$ cat src/rtl/bus_master_mux_pkg.sv
// Shared bus definitions for the 4-master bus: widths, active levels
// and the bundle of fields a master drives onto the shared lines.
package bus_master_mux_pkg;

  localparam int ADDR_W = 30;
  localparam int DATA_W = 32;

  localparam logic GRANT_ENABLE  = 1'b0;
  localparam logic GRANT_DISABLE = 1'b1;
  localparam logic AS_ENABLE     = 1'b0;
  localparam logic AS_DISABLE    = 1'b1;
  localparam logic RW_READ       = 1'b1;
  localparam logic RW_WRITE      = 1'b0;

  typedef struct packed {
    logic [ADDR_W-1:0] addr;
    logic              rw;
    logic              strb;
    logic [DATA_W-1:0] data;
  } bus_fields_t;

  // Idle bus: no strobe, read direction, zero address/data.
  localparam bus_fields_t BUS_IDLE = '{
    addr: '0,
    rw:   RW_READ,
    strb: AS_DISABLE,
    data: '0
  };

endpackage

$ cat src/rtl/bus_master_mux.sv
// Master-side bus mux: forwards addr/rw/as/data of the granted master
// (fixed priority m0 > m1 > m2 > m3, grants active-low) onto the shared
// bus. Idle values when nobody is granted. OUT_REG=1 adds one register
// stage with async active-high reset; OUT_REG=0 is purely combinational.
// Ports: clk, reset; m0..m3 _addr/_rw/_as/_grant/_data; m_addr, m_rw,
// m_as, m_data (shared bus outputs).
module bus_master_mux
  import bus_master_mux_pkg::*;
#(
  parameter bit OUT_REG = 1'b1
) (
  input  logic              clk,
  input  logic              reset,
  input  logic [ADDR_W-1:0] m0_addr,
  input  logic [ADDR_W-1:0] m1_addr,
  input  logic [ADDR_W-1:0] m2_addr,
  input  logic [ADDR_W-1:0] m3_addr,
  input  logic              m0_rw,
  input  logic              m1_rw,
  input  logic              m2_rw,
  input  logic              m3_rw,
  input  logic              m0_as,
  input  logic              m1_as,
  input  logic              m2_as,
  input  logic              m3_as,
  input  logic              m0_grant,
  input  logic              m1_grant,
  input  logic              m2_grant,
  input  logic              m3_grant,
  input  logic [DATA_W-1:0] m0_data,
  input  logic [DATA_W-1:0] m1_data,
  input  logic [DATA_W-1:0] m2_data,
  input  logic [DATA_W-1:0] m3_data,
  output logic [ADDR_W-1:0] m_addr,
  output logic              m_rw,
  output logic              m_as,
  output logic [DATA_W-1:0] m_data
);

  bus_fields_t bus_d;
  bus_fields_t bus_o;

  // Whole bundle taken from one master so fields never mix; the
  // priority chain keeps multiple grants deterministic.
  always_comb begin
    bus_d = BUS_IDLE;
    if (m0_grant == GRANT_ENABLE) begin
      bus_d = '{m0_addr, m0_rw, m0_as, m0_data};
    end else if (m1_grant == GRANT_ENABLE) begin
      bus_d = '{m1_addr, m1_rw, m1_as, m1_data};
    end else if (m2_grant == GRANT_ENABLE) begin
      bus_d = '{m2_addr, m2_rw, m2_as, m2_data};
    end else if (m3_grant == GRANT_ENABLE) begin
      bus_d = '{m3_addr, m3_rw, m3_as, m3_data};
    end
  end

  generate
    if (OUT_REG) begin : g_reg
      bus_fields_t bus_q;

      always_ff @(posedge clk or posedge reset) begin
        if (reset) begin
          bus_q <= BUS_IDLE;
        end else begin
          bus_q <= bus_d;
        end
      end

      assign bus_o = bus_q;
    end else begin : g_comb
      logic unused_clk_rst;
      assign unused_clk_rst = clk ^ reset;
      assign bus_o = bus_d;
    end
  endgenerate

  assign m_addr = bus_o.addr;
  assign m_rw   = bus_o.rw;
  assign m_as   = bus_o.strb;
  assign m_data = bus_o.data;

endmodule

$ cat config.mk
export PLATFORM = asap7
export DESIGN_NAME = bus_master_mux
export DESIGN_NICKNAME = d
export VERILOG_FILES = /design/src/rtl/bus_master_mux_pkg.sv /design/src/rtl/bus_master_mux.sv
export SDC_FILE = /design/constraint.sdc
export NUM_CORES = 1
export LEC_CHECK = 0
export ABC_CLOCK_PERIOD_IN_PS = 360
export BUFFER_PORTS_ARGS = -buffer_cell BUFx2_ASAP7_75t_R
export CAP_MARGIN = 20
export CORE_ASPECT_RATIO = 0.9
export CORE_UTILIZATION = 43
export CORNER = TC
export CTS_BUF_LIST = BUFx16f_ASAP7_75t_R
export CTS_CLUSTER_DIAMETER = 25
export DETAILED_ROUTE_END_ITERATION = 16
export GPL_TIMING_DRIVEN = 1
export PLACE_DENSITY = 0.9
export SLEW_MARGIN = 20
export SYNTH_ARGS = -nofsm -noshare
export SYNTH_HDL_FRONTEND = slang
export SYNTH_SLANG_ARGS = --single-unit
$ cat constraint.sdc
# times in ps, capacitances in fF
create_clock -name clk -period 360 [get_ports clk]
set_input_delay 72 -clock clk [delete_from_list [all_inputs] [get_ports clk]]
set_output_delay 72 -clock clk [all_outputs]
set_load 2 [all_outputs]
==> results of run 1 <==
metal layers:
metal | wire length, um | vias up
M3 | 808 | 565
M1 | - | 2072
M6 | 0 | 0
M5 | 184 | 0
M7 | 0 | -
M2 | 521 | 2721
M4 | 329 | 176
flip-flops by register name, indices dropped and copies added (netlist names):
signal,cells
m_addr,30
m_as,1
m_data,32
m_rw,1
layout make-up:
type	instances	share of cell area
repair buffers	336	0.288
clock inverters	7	0.00474
flip-flops and latches	64	0.281
clock buffers	9	0.0335
tie cells	64	0.0325
well taps	78	0.0264
inverters	69	0.0352
multi-input cells	200	0.298
through the flow:
| step | hold WS (ps) | instances | utilization | area (um2) | worst slack (ps) |
|---|---|---|---|---|---|
| after floorplan | 83.4 | 435 | - | 59.1 | 41.1 |
| after global placement | 96.1 | 811 | 0.657 | 82.9 | 85.2 |
| after detailed placement | 98.0 | 811 | 0.657 | 82.9 | 80.7 |
| after CTS | 47.7 | 827 | 0.683 | 86.2 | 129 |
| after global routing | 47.9 | 827 | 0.683 | 86.2 | 116 |
| final | 47.1 | 827 | 0.683 | 86.2 | 122 |
placed cells by master, fill, tap and decap left out:
cell | netlist | final
BUFx2 | 31 | 325
INVx1 | 69 | 70
DFFASRHQNx1 | 64 | 64
TIEHIx1 | 1 | 64
AND2x2 | 63 | 63
AO22x1 | 61 | 61
OA222x2 | 61 | 61
BUFx16f | 0 | 9
BUFx3 | 0 | 8
OR2x2 | 4 | 4
INVx2 | 0 | 4
BUFx6f | 7 | 3
NAND2x1 | 2 | 2
AO21x1 | 2 | 2
OA21x2 | 2 | 2
OA211x2 | 2 | 2
AO221x1 | 2 | 2
INVx3 | 0 | 2
AND3x1 | 1 | 1
power groups by stage:
stage               clock [mW]  sequential, mW  combinational (mW)
CTS                      0.272           0.206               0.177
finish                   0.271           0.205               0.177
floorplan                    0           0.208               0.100
global placement             0           0.208               0.174
global route             0.283           0.206               0.185
detailed placement           0           0.208               0.177
worst paths after layout:
path                       slack (ps)    endpoint  startpoint
max                               122  m_data[10]    m2_grant
min                                47  m_addr[19]       reset
max in group asynchronous         213  m_addr[29]       reset
min in group clk                   51        m_as       m1_as
critical path, stage by stage:
cell and delay, ps:
BUFx2 42, BUFx6f 41, AND2x2 29, AO22x1 22, OA222x2 34
logic make-up after synthesis:
kind of cell | after synthesis | synth area share
buffers and inverters | 107 | 0.112
DFF | 64 | 0.431
AOI/OAI and AO/OA | 130 | 0.348
other | 1 | 0.000777
and+or+nand+nor | 70 | 0.109
==> impl_metrics.json, run 1 <==
{
  "rows": 39,
  "tns_ps": 0,
  "portBuffers": 325,
  "antenna_left": 0,
  "endpoint_kind": "flop",
  "yosysSeqAreaShare": 0.431,
  "fin_crit_ps": 238,
  "routed_wirelength_um": 1850,
  "power.density_nw_per_um2": 7590,
  "n_antenna_cell": 0,
  "synth.distinct_cells": 15,
  "final_layout_size_suffix_gt1_frac": 0.645,
  "route.detailed.drc": 0,
  "drt_iter0_drc": 165,
  "cts_num_sinks": 64,
  "io_pins": 326,
  "outcome": "complete, no violations",
  "leakage_nw": 59.4,
  "die_h_um": 12.9,
  "slew_headroom": 0.547,
  "yosysMostFrequentCell": "INVx1",
  "grt_pass1_wl_um": 2760,
  "power.total_mw": 0.654,
  "ctsHoldBuffers": 0,
  "dp_hpwl_um": 1520,
  "clk_pin_slew_ps": 10,
  "core_um2": 126,
  "yosysWarningCount": 1,
  "fillers": 648,
  "maxCapViolations": 0,
  "regArea_um2": 24.3,
  "synth-main-ff-cell": "DFFASRHQNx1",
  "drtPass1Iterations": 4,
  "p_int_mw": 0.476,
  "nNetsFinal": 1006,
  "grt_overflow": 0,
  "post-cts-setup-buffer-count": 0,
  "netlist_top_cells_count": "INVx1, DFFASRHQNx1, AND2x2",
  "start_util": 0.446,
  "setup_viol": 0,
  "ys_ff_latch": 64,
  "ir_drop_mv": 2.97,
  "crit_type": "in -> reg",
  "grt_usage": 0.120,
  "async_reset_ff_frac": 1.00,
  "synth_area_per_cell_um2": 0.151,
  "syn_inst": 372,
  "ys_top_cells_by_area": "DFFASRHQNx1, OA222x2, AO22x1, AND2x2, INVx1",
  "use_m4": 0.0727,
  "grt_max_degree": 65,
  "gp_congestion": 0.613,
  "die_w_um": 14.1,
  "crit_fanout": 42,
  "hold_viol": 0,
  "multi_input_area_um2": 25.7,
  "max_freq_ghz": 4.20,
  "synth_area_um2": 56.3,
  "cp-start-kind": "input pin",
  "netlist.area_leader.share": 0.431,
  "cts_buffer_depth": 2,
  "m3_usage": 0.220,
  "cts_tree": "done",
  "arrival_ps": 263,
  "hp-class": "in -> async",
  "drv_slew": 0,
  "vias_per_cell": 6.69,
  "numCtsBuffers": 9,
  "htree_levels": 3,
  "avgRoutedWirePerCell_um": 2.23,
  "grt_util_m2": 0.240,
  "busiest_layer": "M2",
  "seq_power_share": 0.314,
  "syn2layout_area_growth_pct": 53.1,
  "required_ps": 385,
  "comb_power_share": 0.271,
  "worst_pin_slew_ps": 145,
  "vias": 5534,
  "power_frac_clock": 0.415,
  "cts_root_buffer": "BUFx16f",
  "netSwitchingFraction": 0.272,
  "ctsResizeCount": 0,
  "p_sw_mw": 0.178,
  "rsz0062_at_grt": "no",
  "period_share": 0.662,
  "grt_pass1_vias": 5533,
  "yosysTopAreaCell": "DFFASRHQNx1",
  "die-area_um2": 181
}
No activity file was read; power rests on OpenSTA's default activity.
==> inputs of run 2 (changes only) <==
--- a/config.mk
+++ b/config.mk
@@ -5,17 +5,18 @@
 export SDC_FILE = /design/constraint.sdc
 export NUM_CORES = 1
 export LEC_CHECK = 0
-export ABC_CLOCK_PERIOD_IN_PS = 360
+export ABC_AREA = 1
+export ABC_CLOCK_PERIOD_IN_PS = 200
 export BUFFER_PORTS_ARGS = -buffer_cell BUFx2_ASAP7_75t_R
 export CAP_MARGIN = 20
 export CORE_ASPECT_RATIO = 0.9
-export CORE_UTILIZATION = 43
+export CORE_UTILIZATION = 44
 export CORNER = TC
 export CTS_BUF_LIST = BUFx16f_ASAP7_75t_R
 export CTS_CLUSTER_DIAMETER = 25
 export DETAILED_ROUTE_END_ITERATION = 16
 export GPL_TIMING_DRIVEN = 1
-export PLACE_DENSITY = 0.9
+export PLACE_DENSITY = 0.86
 export SLEW_MARGIN = 20
 export SYNTH_ARGS = -nofsm -noshare
 export SYNTH_HDL_FRONTEND = slang
==> constraint.sdc (replaced) <==
# times in ps, capacitances in fF
create_clock -name clk -period 200 [get_ports clk]
set_input_delay 40 -clock clk [delete_from_list [all_inputs] [get_ports clk]]
set_output_delay 40 -clock clk [all_outputs]
set_load 2 [all_outputs]
==> run 2 against run 1 <==
Compared with the run above: critical path depth is 3 lower; combinational power rose to 2.6 times the previous value; synthesized cell count rose by 86%; worst hold slack worse by 46 ps; setup slack lost 100 ps; synthesized area is 50% higher.
==> impl_metrics.json, run 2 <==
{
  "arrival_ps": 140,
  "synth.distinct_cells": 20,
  "final_layout_size_suffix_gt1_frac": 0.444,
  "grt_pass1_wl_um": 3540,
  "ctsHoldBuffers": 0,
  "n_antenna_cell": 0,
  "syn_inst": 693,
  "tns_ps": 0,
  "setup_viol": 0,
  "drv_slew": 0,
  "grt_pass1_vias": 7151,
  "required_ps": 160,
  "syn2layout_area_growth_pct": 35.9,
  "antenna_left": 0,
  "ys_ff_latch": 64,
  "ys_top_cells_by_area": "DFFASRHQNx1, OAI21x1, NOR3x1, INVx1, NAND2x1",
  "use_m4": 0.0466,
  "synth_area_per_cell_um2": 0.122,
  "worst_pin_slew_ps": 83.2,
  "cts_buffer_depth": 2,
  "synth_area_um2": 84.5,
  "period_share": 0.899,
  "hold_viol": 0,
  "die_h_um": 15.1,
  "power.density_nw_per_um2": 11300,
  "cp_top_family": "flip-flops",
  "nNetsFinal": 1338,
  "gp_congestion": 0.570,
  "dp_hpwl_um": 1900,
  "rows": 48,
  "drtPass1Iterations": 4,
  "htree_levels": 3,
  "leakage_nw": 77.9,
  "grt_usage": 0.111,
  "final_common_cell": "BUFx2",
  "critPathSlowestCell": "DFFASRHQNx1",
  "portBuffers": 325,
  "yosysWarningCount": 1,
  "vias": 7151,
  "vias_per_cell": 6.08,
  "hp-class": "in -> async",
  "fin_crit_ps": 180,
  "cp-start-kind": "flop",
  "start_util": 0.447,
  "endpoint_kind": "output port",
  "outcome": "complete, no violations",
  "path_buf_inv": 2,
  "drt_iter0_drc": 49,
  "cts_tree": "done",
  "crit_type": "reg -> out",
  "mostFrequentLayoutCells": "BUFx2, INVx1, OAI21x1",
  "grt_max_degree": 37,
  "largest_reg_flops": 32,
  "rsz0062_at_grt": "no",
  "avgRoutedWirePerCell_um": 1.95,
  "netlist.area_leader.share": 0.287,
  "route.detailed.drc": 0,
  "routed_wirelength_um": 2290,
  "synth-main-ff-cell": "DFFASRHQNx1",
  "yosysTopAreaCell": "DFFASRHQNx1",
  "utilization": 0.608,
  "ir_drop_mv": 5.01,
  "io_pins": 326,
  "cts_num_sinks": 64,
  "numCtsBuffers": 9,
  "die-area_um2": 252,
  "die_w_um": 16.6,
  "ctsResizeCount": 0,
  "grt_util_m2": 0.230,
  "post-cts-setup-buffer-count": 0,
  "hold-worst-slack_ps": 1.04,
  "cts_root_buffer": "BUFx16f",
  "m3_usage": 0.204,
  "crit_path_cell_trace": "INVx1 -> BUFx2",
  "max_freq_ghz": 5.56,
  "async_reset_ff_frac": 1.00,
  "clk_pin_slew_ps": 13,
  "core_um2": 189,
  "critPathMaxStageDelay_ps": 55,
  "netlist_top_cells_count": "INVx1, OAI21x1, NAND2x1",
  "yosysMostFrequentCell": "INVx1",
  "slew_headroom": 0.740,
  "grt_overflow": 0,
  "yosysSeqAreaShare": 0.287,
  "busiest_layer": "M2",
  "crit_fanout": 1,
  "maxCapViolations": 0
}
-- run 2: per-layer routing --
metal	wire (um)	up-vias	part of all wire
M1	-	2794	-
M2	744	3540	0.32
M3	991	612	0.43
M4	314	205	0.14
M5	243	0	0.11
M6	0	0	0
M7	0	-	0
-- run 2: report_power, final --
group	leakage (nW)	internal (mW)	total [mW]	switching, mW
Combinational	61.7	0.203	0.452	0.249
Sequential	11.3	0.342	0.352	0.0100
Clock	4.89	0.314	0.492	0.178
Total	77.9	0.860	1.30	0.436
-- run 2: area by class of cell --
class / count / area [um2]
clock buffers: 9 / 2.89
clock inverters: 6 / 0.335
fillers: 981 / 74.1
inverters: 196 / 8.72
multi-input cells: 384 / 45.2
flip-flops and latches: 64 / 24.3
well taps: 96 / 2.80
tie cells: 64 / 2.80
repair buffers: 357 / 27.8
-- run 2: stage by stage --
step | instances | instance area (um2) | setup slack [ps] | total power, mW
after floorplan | 756 | 87.3 | 35.7 | 0.662
after global placement | 1161 | 112 | 3.37 | 0.807
after detailed placement | 1161 | 112 | 2.14 | 0.811
after CTS | 1176 | 115 | 16.6 | 1.30
after global routing | 1176 | 115 | 14.0 | 1.34
final | 1176 | 115 | 20.3 | 1.30
-- run 2: kinds of logic after synthesis --
family / Yosys count / synth area share
flops: 64 / 0.287
other cells: 1 / 0.000517
buf+inv: 244 / 0.177
compound gates: 192 / 0.254
simple gates: 192 / 0.281
-- run 2: path summary, 6_finish.rpt --
path / from / endpoint / slack, ps / cells past startpoint
worst min-delay path: reset / m_rw / 1 / 2
min in group clk: m0_rw / m_rw / 10 / 3
worst max-delay path: m_addr[26] / m_addr[26] / 20 / 2
max in group asynchronous: reset / m_data[6] / 126 / 3
==> inputs of run 3 (changes only) <==
--- a/config.mk
+++ b/config.mk
@@ -7,16 +7,16 @@
 export LEC_CHECK = 0
 export ABC_AREA = 1
 export ABC_CLOCK_PERIOD_IN_PS = 200
-export BUFFER_PORTS_ARGS = -buffer_cell BUFx2_ASAP7_75t_R
+export BUFFER_PORTS_ARGS = -buffer_cell BUFx4_ASAP7_75t_R
 export CAP_MARGIN = 20
 export CORE_ASPECT_RATIO = 0.9
-export CORE_UTILIZATION = 44
+export CORE_UTILIZATION = 40
 export CORNER = TC
 export CTS_BUF_LIST = BUFx16f_ASAP7_75t_R
 export CTS_CLUSTER_DIAMETER = 25
 export DETAILED_ROUTE_END_ITERATION = 16
 export GPL_TIMING_DRIVEN = 1
-export PLACE_DENSITY = 0.86
+export PLACE_DENSITY = 0.8
 export SLEW_MARGIN = 20
 export SYNTH_ARGS = -nofsm -noshare
 export SYNTH_HDL_FRONTEND = slang
==> run 3 against run 2 <==
Compared with the run above: non-clock buffer count up 7; sequential share of layout area fell by 1.7 points; die area grew 8.7%; global-route usage decreased by 0.47 points; setup slack lost 1.6 ps; wire length is 2.6% higher; cell area grew 8.9%; count of clock-buffer cells in the layout is the same; worst hold slack gained 12 ps; combinational power up 16%; via count shrank 0.36%; largest power group is now combinational cells.
==> impl_metrics.json, run 3 (synthesis gave the netlist of run 2 again) <==
{
  "wl_m2_um": 766,
  "leakage_nw": 95.3,
  "htree_levels": 3,
  "hold-worst-slack_ps": 13.2,
  "crit_fanout": 1,
  "rows": 50,
  "utilization": 0.606,
  "antenna_left": 0,
  "portBuffers": 325,
  "hp-class": "in -> async",
  "power.total_mw": 1.37,
  "fin_crit_ps": 181,
  "setup_viol": 0,
  "wl_m4_um": 339,
  "slew_headroom": 0.742,
  "avgRoutedWirePerCell_um": 1.98,
  "outcome": "complete, no violations",
  "route.detailed.drc": 0,
  "n_antenna_cell": 0,
  "syn2layout_area_growth_pct": 48.0,
  "fin_area_um2": 125,
  "crit_type": "reg -> out",
  "worst_pin_slew_ps": 82.6,
  "m3WireLength_um": 980,
  "fin_cells": 1187,
  "drv_slew": 0,
  "largest_reg_flops": 32,
  "ir_drop_mv": 5.56,
  "period_share": 0.907,
  "nNetsFinal": 1345,
  "cts_root_buffer": "BUFx16f",
  "dp.cells": 1172,
  "numCtsBuffers": 9,
  "die_w_um": 17.3,
  "cts_buffer_depth": 2,
  "routed_wirelength_um": 2350,
  "cts_num_sinks": 64,
  "grt_usage": 0.106,
  "io_pins": 326,
  "rsz0062_at_grt": "no",
  "max_freq_ghz": 5.51,
  "grt_max_degree": 41,
  "dp_hpwl_um": 1950,
  "endpoint_kind": "output port",
  "arrival_ps": 141,
  "gp_congestion": 0.568,
  "clk_pin_slew_ps": 12,
  "layout_setup_ws_ps": 18.7,
  "drtPass1Iterations": 3,
  "ctsResizeCount": 0,
  "maxCapViolations": 0,
  "fillers": 1084,
  "final_layout_size_suffix_gt1_frac": 0.449,
  "ctsHoldBuffers": 0,
  "place_area_um2": 122,
  "tns_ps": 0,
  "grt_pass1_wl_um": 3640,
  "drt_iter0_drc": 73,
  "vias_per_cell": 6.00,
  "die_h_um": 15.8,
  "hold_viol": 0,
  "post-cts-setup-buffer-count": 0,
  "die-area_um2": 274,
  "power.density_nw_per_um2": 11000,
  "mostFrequentLayoutCells": "BUFx4, INVx1, OAI21x1",
  "cp-start-kind": "flop",
  "required_ps": 160,
  "start_util": 0.410,
  "grt_overflow": 0,
  "core_um2": 206,
  "cts_tree": "done",
  "place_ws_ps": 1.12,
  "grt_pass1_vias": 7196,
  "final_common_cell": "BUFx4",
  "vias": 7125
}
-- run 3: changes by cell type in the layout (fill, tap and decap cells not counted) --
| cell | change |
|---|---|
| BUFx3 | +5 |
| BUFx6f | -1 |
| BUFx10 | +1 |
| BUFx4 | +324 |
| BUFx2 | -322 |
| INVx3 | +1 |
| INVx1 | -1 |
-- run 3: per-layer routing --
metal | GRT usage | up-vias
M6 | 0 | 0
M2 | 0.218 | 3523
M5 | 0.0668 | 4
M7 | 0 | -
M1 | - | 2808
M4 | 0.0559 | 225
M3 | 0.188 | 565
-- run 3: final timing paths --
check | to | from | slack, ps
max in group asynchronous | m_data[9] | reset | 107
min in group clk | m_rw | m0_rw | 21
setup / recovery | m_data[8] | m_data[8] | 19
hold / removal | m_addr[12] | reset | 13
-- run 3: where the power goes --
part	leakage [nW]	switching, mW	total [mW]	internal (mW)
Sequential	11.3	0.00983	0.352	0.342
Clock	4.94	0.181	0.497	0.315
Combinational	79.1	0.248	0.525	0.278
Total	95.3	0.439	1.37	0.935
-- run 3: layout make-up --
class | count | area [um2] | share of cell area
tie | 64 | 2.80 | 0.0224
multi-input combinational | 384 | 45.2 | 0.362
tap | 100 | 2.92 | 0.0233
timing repair buffer | 364 | 37.9 | 0.303
inverter | 196 | 8.72 | 0.0697
clock inverter | 6 | 0.365 | 0.00291
sequential | 64 | 24.3 | 0.194
clock buffer | 9 | 2.89 | 0.0231
-- run 3: worst max-delay path, stage by stage, from the launching register on --
cell         delay (ps)
DFFASRHQNx1          56
INVx1                12
BUFx4                26
